--- src/rtl/fetch_prefetch_unit.sv ---
// ---------------------------------------------------------------------------
// fetch_prefetch_unit
//
// Instruction-fetch stage. Issues sequential word fetches to the instruction
// memory and buffers the returned words in a small in-order prefetch queue
// that feeds the decode register. A redirect (branch/jump/trap) flushes the
// queue, restarts fetch at the new address and discards every response still
// owed by the memory for the old stream.
//
// Parameters
//   RESET_PC    fetch address after reset
//   DEPTH       prefetch queue entries, also the maximum requests in flight
//   NOP_INSTR   value presented on inst when no instruction is valid
//
// Ports
//   clk          rising-edge clock
//   reset        asynchronous active-high reset
//   imem_req     fetch request valid
//   imem_addr    fetch byte address (word aligned), stable while req && !gnt
//   imem_gnt     memory accepts the request this cycle
//   imem_rvalid  read data valid, responses return in issue order
//   imem_rdata   instruction word
//   redirect     restart fetch at redirect_pc (overrides stall)
//   redirect_pc  new fetch address, bits [1:0] ignored
//   stall        decode cannot accept, head entry is held
//   inst_valid   head entry valid, consumed when inst_valid && !stall
//   inst         head instruction (NOP_INSTR when not valid)
//   inst_pc      PC of head instruction (0 when not valid)
//   misalign     one-cycle pulse after a redirect to a non-word-aligned PC
// ---------------------------------------------------------------------------
module fetch_prefetch_unit #(
    parameter logic [31:0] RESET_PC  = 32'h0000_0000,
    parameter int          DEPTH     = 2,
    parameter logic [31:0] NOP_INSTR = 32'h0000_0013
) (
    input  logic        clk,
    input  logic        reset,
    output logic        imem_req,
    output logic [31:0] imem_addr,
    input  logic        imem_gnt,
    input  logic        imem_rvalid,
    input  logic [31:0] imem_rdata,
    input  logic        redirect,
    input  logic [31:0] redirect_pc,
    input  logic        stall,
    output logic        inst_valid,
    output logic [31:0] inst,
    output logic [31:0] inst_pc,
    output logic        misalign
);

    localparam int CW = $clog2(DEPTH + 1);
    localparam int PW = (DEPTH > 1) ? $clog2(DEPTH) : 1;
    localparam int SW = CW + 2;

    logic [31:0]   fetch_pc;
    logic [CW-1:0] count;
    logic [CW-1:0] inflight;
    logic [CW-1:0] discard;
    logic [PW-1:0] head;
    logic [PW-1:0] tail;
    logic [31:0]   data_q [DEPTH];
    logic [31:0]   pc_q   [DEPTH];

    logic [SW-1:0] credits_used;
    logic [SW-1:0] stale_left;
    logic [31:0]   resp_pc;
    logic          issue;
    logic          resp_drop;
    logic          resp_live;
    logic          push;
    logic          pop;

    function automatic logic [PW-1:0] next_ptr(input logic [PW-1:0] p);
        return (p == PW'(DEPTH - 1)) ? '0 : p + PW'(1);
    endfunction

    // Every queue slot is reserved at issue time: an entry that is buffered,
    // still owed by memory, or owed but to be thrown away all hold a credit.
    // That is what lets a live response always find a free slot.
    assign credits_used = SW'(count) + SW'(inflight) + SW'(discard);
    assign imem_req     = !reset && !redirect && (credits_used < SW'(DEPTH));
    assign imem_addr    = fetch_pc;
    assign issue        = imem_req && imem_gnt;

    // Stale responses are always older than live ones, so they are retired
    // first. A response with nothing outstanding is ignored.
    assign resp_drop = imem_rvalid && (discard != '0);
    assign resp_live = imem_rvalid && (discard == '0) && (inflight != '0);
    assign push      = resp_live && !redirect;
    assign pop       = inst_valid && !stall;

    // Live requests after a redirect are strictly sequential, so the oldest
    // outstanding one was issued inflight words before the current fetch_pc.
    assign resp_pc = fetch_pc - (32'(inflight) << 2);

    assign inst_valid = (count != '0);
    assign inst       = inst_valid ? data_q[head] : NOP_INSTR;
    assign inst_pc    = inst_valid ? pc_q[head]   : 32'h0;

    // On a redirect every old-stream request becomes a discard, minus the one
    // whose response (if any) arrives in the redirect cycle itself.
    always_comb begin
        stale_left = SW'(discard) + SW'(inflight);
        if (imem_rvalid && (stale_left != '0)) begin
            stale_left = stale_left - SW'(1);
        end
    end

    // Control state: fetch address, queue occupancy and the credit counters.
    // Redirect wins over everything else, including stall and responses.
    always_ff @(posedge clk or posedge reset) begin
        if (reset) begin
            fetch_pc <= RESET_PC;
            count    <= '0;
            inflight <= '0;
            discard  <= '0;
            head     <= '0;
            tail     <= '0;
            misalign <= 1'b0;
        end else if (redirect) begin
            fetch_pc <= {redirect_pc[31:2], 2'b00};
            count    <= '0;
            inflight <= '0;
            discard  <= CW'(stale_left);
            head     <= '0;
            tail     <= '0;
            misalign <= (redirect_pc[1:0] != 2'b00);
        end else begin
            misalign <= 1'b0;
            if (issue) begin
                fetch_pc <= fetch_pc + 32'd4;
            end
            if (resp_drop) begin
                discard <= discard - CW'(1);
            end
            case ({issue, resp_live})
                2'b10:   inflight <= inflight + CW'(1);
                2'b01:   inflight <= inflight - CW'(1);
                default: inflight <= inflight;
            endcase
            case ({push, pop})
                2'b10:   count <= count + CW'(1);
                2'b01:   count <= count - CW'(1);
                default: count <= count;
            endcase
            if (push) begin
                tail <= next_ptr(tail);
            end
            if (pop) begin
                head <= next_ptr(head);
            end
        end
    end

    // Queue storage needs no reset: occupancy alone decides what is visible.
    always_ff @(posedge clk) begin
        if (push) begin
            data_q[tail] <= imem_rdata;
            pc_q[tail]   <= resp_pc;
        end
    end

    // The memory must never answer a request that was not issued.
    rvalid_has_owner: assert property (@(posedge clk) disable iff (reset)
        imem_rvalid |-> ((inflight != '0) || (discard != '0)));

endmodule

--- config.mk ---
export PLATFORM = asap7
export DESIGN_NAME = fetch_prefetch_unit
export DESIGN_NICKNAME = d
export VERILOG_FILES = /design/src/rtl/fetch_prefetch_unit.sv
export SDC_FILE = /design/constraint.sdc
export NUM_CORES = 1
export LEC_CHECK = 0
export ABC_AREA = 0
export BUFFER_PORTS_ARGS = -buffer_cell BUFx4_ASAP7_75t_R
export CAP_MARGIN = 10
export CORE_MARGIN = 1.5
export CORE_UTILIZATION = 53
export CORNER = BC
export CTS_BUF_LIST = BUFx8_ASAP7_75t_R
export CTS_CLUSTER_DIAMETER = 5
export DETAILED_ROUTE_END_ITERATION = 8
export GPL_TIMING_DRIVEN = 0
export PLACE_DENSITY_LB_ADDON = 0.08
export SLEW_MARGIN = 20
export SYNTH_ARGS = -nofsm -noshare
export SYNTH_HDL_FRONTEND = slang
export SYNTH_SLANG_ARGS = --single-unit
--- constraint.sdc ---
# times in ps, capacitances in fF
create_clock -name clk -period 285 [get_ports clk]
set_input_delay 42.75 -clock clk [delete_from_list [all_inputs] [get_ports clk]]
set_output_delay 42.75 -clock clk [all_outputs]
set_load 0.5 [all_outputs]
* Word-level counts from Yosys, hierarchy flattened
Memory sizes are Yosys's and may differ from the RTL's. Index checks and enable logic that the tools add are counted.
Cells by class: add/subtract/negate cells 13, magnitude comparators 1, equality and inequality tests 4, multiplexer cells 20, reductions and logical operators 24
Operators by type and width (count):
- 2-to-1 mux 32 bit | 4
- adder 32 x 3 -> 32 bit, second input constant | 1
- subtractor 32 x 4 -> 32 bit | 1
- nonzero test 2 bit | 8
- 2-to-1 mux 2 bit | 5
- logical AND 1 bit | 9
- 2-to-1 mux 1 bit | 9
- one-hot mux 2 bit (2 select lines) | 2
- subtractor 2 x 1 -> 2 bit, second input constant | 4
- adder 2 x 2 -> 3 bit | 2
- nonzero test 3 bit | 2
- adder 2 x 1 -> 2 bit, second input constant | 2
- adder 3 x 2 -> 4 bit | 1
- == test 2 x 1 -> 1 bit, second input constant | 2
- == test 2 bit, second input constant | 2
- less-than comparator 4 x 2 -> 1 bit, second input constant | 1
- nonzero test 4 bit | 1
- zero test 1 bit | 3
- adder 1 bit, second input constant | 2
- zero test 2 bit | 1
Word-level totals: register bits 41, RAM bits 128, output and inout port bits 99, word-level logic and storage cells 71, memories kept 2
Memory list:
- data_q | depth 2, bits a word 32, read ports 1, clocked after memory_dff 0, write ports 1, RTL line 62 | logic [31:0] data_q [DEPTH];
- pc_q | depth 2, bits a word 32, read ports 1, clocked after memory_dff 0, write ports 1, RTL line 63 | logic [31:0] pc_q [DEPTH];

* Logic depth before layout (Yosys ltp)
word-level depth 8, gate-level depth with buffers 10

* Worst setup path after synthesis
OpenSTA, ideal clock, no wires.
path type register -> register, from reg inflight[0], to mem pc_q[1][28], setup time 15.2 ps, arrival 266.0 ps, setup slack 3.8 ps, stages on the path, launching flop included 11, path buffers 2, clock period less this slack 281.2 ps, cell sequence DFFASRHQNx1 > BUFx3 > INVx1 > NAND2x1 > FAx1 > AND5x2 > AND4x1 > BUFx3 > AND5x1 > XNOR2x2 > AO21x1
On the way: cells in the longest elaborated chain, start to end 5, elaborated cells between the ends (all ways) 6, classes of those cells add/sub (1); mux (2); reduce/logical (3)
Ends and longest elaborated chain:
- from (decl) | RTL line 58 | logic [CW-1:0] inflight;
- from (signal assigned) | RTL line 138 | 2'b10: inflight <= inflight + CW'(1);
- from (signal assigned) | RTL line 139 | 2'b01: inflight <= inflight - CW'(1);
- from (signal assigned) | RTL line 140 | default: inflight <= inflight;
- branches (longest 5 deep; another with subtractor 32 x 4 -> 32 bit)
- to (decl) | RTL line 63
Parallel ways; which one is timed is not known.

* Worst setup path in the final report
from reg inflight[0], to mem pc_q[1][31]
Same word-level chain as after synthesis.

==> run_results.csv <==
group,metric,value,unit
cts,htreeDepth,4,
synth,synthTopCellsByArea,"DFFHQNx1 29%, DFFASRHQNx1 12%, AO21x1 11%",
placed_design,dpl.hpwl,2150,um
drt,ant_nets,0,
synth,synthAdderAreaFrac,0.267,%
power_and_ir_drop,power_leakage,0.0993,uW
cts,cts_buffers,17,
setup_path,critPathCaptureType,"register",
placed_design,post-place-ws,-18.5,ps
synth,synth-seq-cells,163,
drt,wl_per_cell,2.14,um
synth,synth_comb_area_leader,"simple AND/OR/NAND/NOR gates",
sta,rsz0062_at_grt,"false",
synth,yosysSeqAreaShare,40.5,%
job,drv_cap,0,
synth,synth_area_per_cell,0.128,sq um
synth,syn_area,126,sq um
global_routing,grt_usage,9.99,%
sta,finalSetupViolCount,0,
floorplan,core,233,sq um
finish,syn_to_final_growth,20.8,%
sta,worst_slack,7.33,ps
cts,cts_tree,"built",
global_routing,grt_pass1_wl,4420,um
synth,yosysTopAreaCellShare,28.8,%
sta,finalHoldWorstSlack,9.31,ps
cts,clk_pin_slew_worst_paths,16,ps
synth,synth.distinct_cells,43,
setup_path,worst_setup_path_start_kind,"register",
cts,cts_root_buffer,"BUFx8",
floorplan,dieArea,339,sq um
sta,min_period,278,ps
drt,route.detailed.drc,0,
synth,yosys.area_share.simple,24.2,%
sta,worst_pin_slew,141,ps
global_routing,grt_max_degree,40,
synth,synth_xor_xnor_area_share,5.50,%
global_routing,grt_pass1_vias,8576,
sta,slew_violations,0,
sta,relSlewSlack,56.1,%
sta,max_freq,3.60,GHz
setup_path,crit_path_max_fanout,10,
finish,nNetsFinal,1278,
setup_path,arrival,324,ps
global_routing,globalRouteOverflowTotal,0,
floorplan,die-height,18.4,um
finish,drive_above_1_share,40.8,%
finish,diodes,0,
floorplan,die_w,18.4,um
power_and_ir_drop,p_total,3440,uW
placed_design,gp_congestion,0.551,
hold_path,hold_class,"in2reg",
synth,postSynthCellCount,982,
floorplan,initial_core_util,54.0,%
sta,post-route-period-util,97.4,%
floorplan,num_rows,56,
run_status,outcome,"complete, no violations",
setup_path,worstSetupPathType,"reg2reg",
cts,clkLatencyLatePin,51,ps
power_and_ir_drop,ir_drop,8.78,mV
floorplan,ioPinCount,169,
setup_path,required,331,ps
placed_design,port_buffers,163,
drt,vias,9423,
synth,synth_compound_area_share,21.0,%
drt,dr.pass1.iters,4,
cts,hold_buffers,0,
drt,drtIter0Drc,216,
cts,cts.sinks,163,
power_and_ir_drop,power_density,22600,mW/mm^2
synth,synth_top_area_cell,"DFFHQNx1",
synth,synth_warnings,1,
cts,clk_path_buf_depth,2,
drt,drt_wl_total,2850,um
sta,hold_violations,0,
sta,finClkSkew,6.21,ps
drt,drt-vias-per-instance,7.08,
-- repair_timing --
| item | in CTS | in global routing |
|---|---|---|
| setup buffers | 1 | 1 |
| cloned | 0 | 0 |
| pin swaps | 1 | 0 |
| gates resized for setup | 1 | 3 |
| endpoints found under the setup margin | 16 | 4 |
-- report_power, final --
group	switching (uW)	internal, uW	total, uW
registers	201	1310	1520
clock network	339	297	636
logic	530	755	1290
total	1070	2370	3440
-- logic make-up (layout without fill, tap and decap cells) --
group           count (synthesis)  after routing
simple gates                  328            328
fa+ha+maj                       2              2
buf+inv                       181            377
flops                         163            163
xor+xnor                       43             43
other cells                     2             43
compound gates                263            263
-- metal layers --
metal / wire length, um / global-route usage [%] / part of all wire, %
M3: 1360 / 20.0 / 48
M6: 0 / 0 / 0
M2: 1130 / 23.1 / 40
M5: 82 / 2.33 / 2.9
M4: 268 / 3.22 / 9.4
M7: 0 / 0 / 0
-- layout make-up --
type,instances,area (sq um)
repair buffers,165,16.8
tie cells,43,1.88
multi-input cells,636,64.1
inverters,103,4.55
fillers,1368,80.8
plain buffers,78,6.20
clock inverters,14,1.14
well taps,112,3.27
clock buffers,17,2.97
flip-flops and latches,163,50.9
-- sequential cells by signal, indices dropped and copies added, names as in the netlist --
register,flops
misalign,1
count,2
tail,1
head,1
data_q,64
discard,2
pc_q,60
inflight,2
imem_addr,30
-- through the flow --
| stage | utilization, % | std cells | area, sq um | setup TNS (ps) |
|---|---|---|---|---|
| CTS | 65.2 | 1330 | 152 | 0 |
| global placement | 63.4 | 1298 | 147 | -144 |
| global route | 65.3 | 1331 | 152 | 0 |
| detailed placement | 63.4 | 1298 | 147 | -159 |
| floorplan | - | 1023 | 128 | 0 |
| finish | 65.3 | 1331 | 152 | 0 |
-- layout by cell type, fill, tap and decap left out, types with 2 or more instances in the layout --
cell type / Yosys / routed
AND2x2: 88 / 88
OA21x2: 9 / 9
BUFx3: 7 / 7
AO22x1: 4 / 4
BUFx4f: 4 / 5
NAND2x1: 71 / 71
OA211x2: 61 / 61
INVx1: 103 / 102
TIELOx1: 1 / 4
OR3x1: 14 / 14
AND4x1: 15 / 15
OR3x2: 2 / 2
INVx5: 0 / 7
DFFASRHQNx1: 39 / 39
AO221x1: 6 / 6
AO32x1: 11 / 11
BUFx6f: 2 / 3
BUFx4: 0 / 163
XNOR2x2: 39 / 39
AND5x2: 2 / 2
BUFx8: 0 / 17
TIEHIx1: 1 / 39
INVx3: 0 / 3
BUFx2: 65 / 65
OR4x1: 9 / 9
NOR3x1: 5 / 5
DFFHQNx1: 124 / 124
AO21x1: 162 / 162
OAI21x1: 2 / 2
AOI211x1: 3 / 3
AND3x1: 21 / 21
INVx2: 0 / 5
AO221x2: 2 / 2
XOR2x2: 3 / 3
OR2x2: 9 / 9
NOR2x1: 74 / 74
AND5x1: 13 / 13
-- cell usage after synthesis --
library cell / number
XNOR2x2: 39
OA21x2: 9
XOR2x2: 3
OR3x1: 14
NAND2x1: 71
DFFASRHQNx1: 39
OAI21x1: 2
OR4x2: 1
AO22x1: 4
AND4x1: 15
TIEHIx1: 1
NOR2x1: 74
MAJx2: 1
AND5x1: 13
AND3x1: 21
OA22x2: 1
OR5x2: 1
FAx1: 1
NAND2x2: 1
OR3x2: 2
OA211x2: 61
AOI21x1: 1
BUFx6f: 2
TIELOx1: 1
AND2x2: 88
BUFx2: 65
OR4x1: 9
DFFHQNx1: 124
OR2x2: 9
AND4x2: 1
AND5x2: 2
AO32x1: 11
INVx1: 103
BUFx3: 7
OR5x1: 1
AO21x1: 162
AO221x1: 6
AO221x2: 2
AOI211x1: 3
BUFx4f: 4
NOR3x1: 5
AO31x2: 1
XNOR2x1: 1
-- worst max-delay path: stages, from the launching register on --
cell	delay (ps)
DFFASRHQNx1	42
BUFx4f	21
INVx3	12
NAND2x1	11
FAx1	23
AND5x2	37
AND4x1	30
BUFx6f	18
AND5x1	30
XNOR2x2	29
AO21x1	16
-- final timing paths --
kind,start,to,slack [ps],cells past startpoint
min,imem_rdata[13],data_q[0][13]$_DFFE_PP_,9,2
max,inflight[0]$_DFFE_PP0P_,pc_q[1][31]$_DFFE_PP_,7,10
min in group asynchronous,reset,discard[1]$_DFFE_PP0P_,22,2
max in group asynchronous,reset,imem_addr[20]$_DFFE_PP0P_,226,2
min reg2reg,pc_q[0][3]$_DFFE_PP_,pc_q[0][3]$_DFFE_PP_,37,1
max reg2reg,inflight[0]$_DFFE_PP0P_,pc_q[1][31]$_DFFE_PP_,7,10
Power figures use the tool's default switching activity.
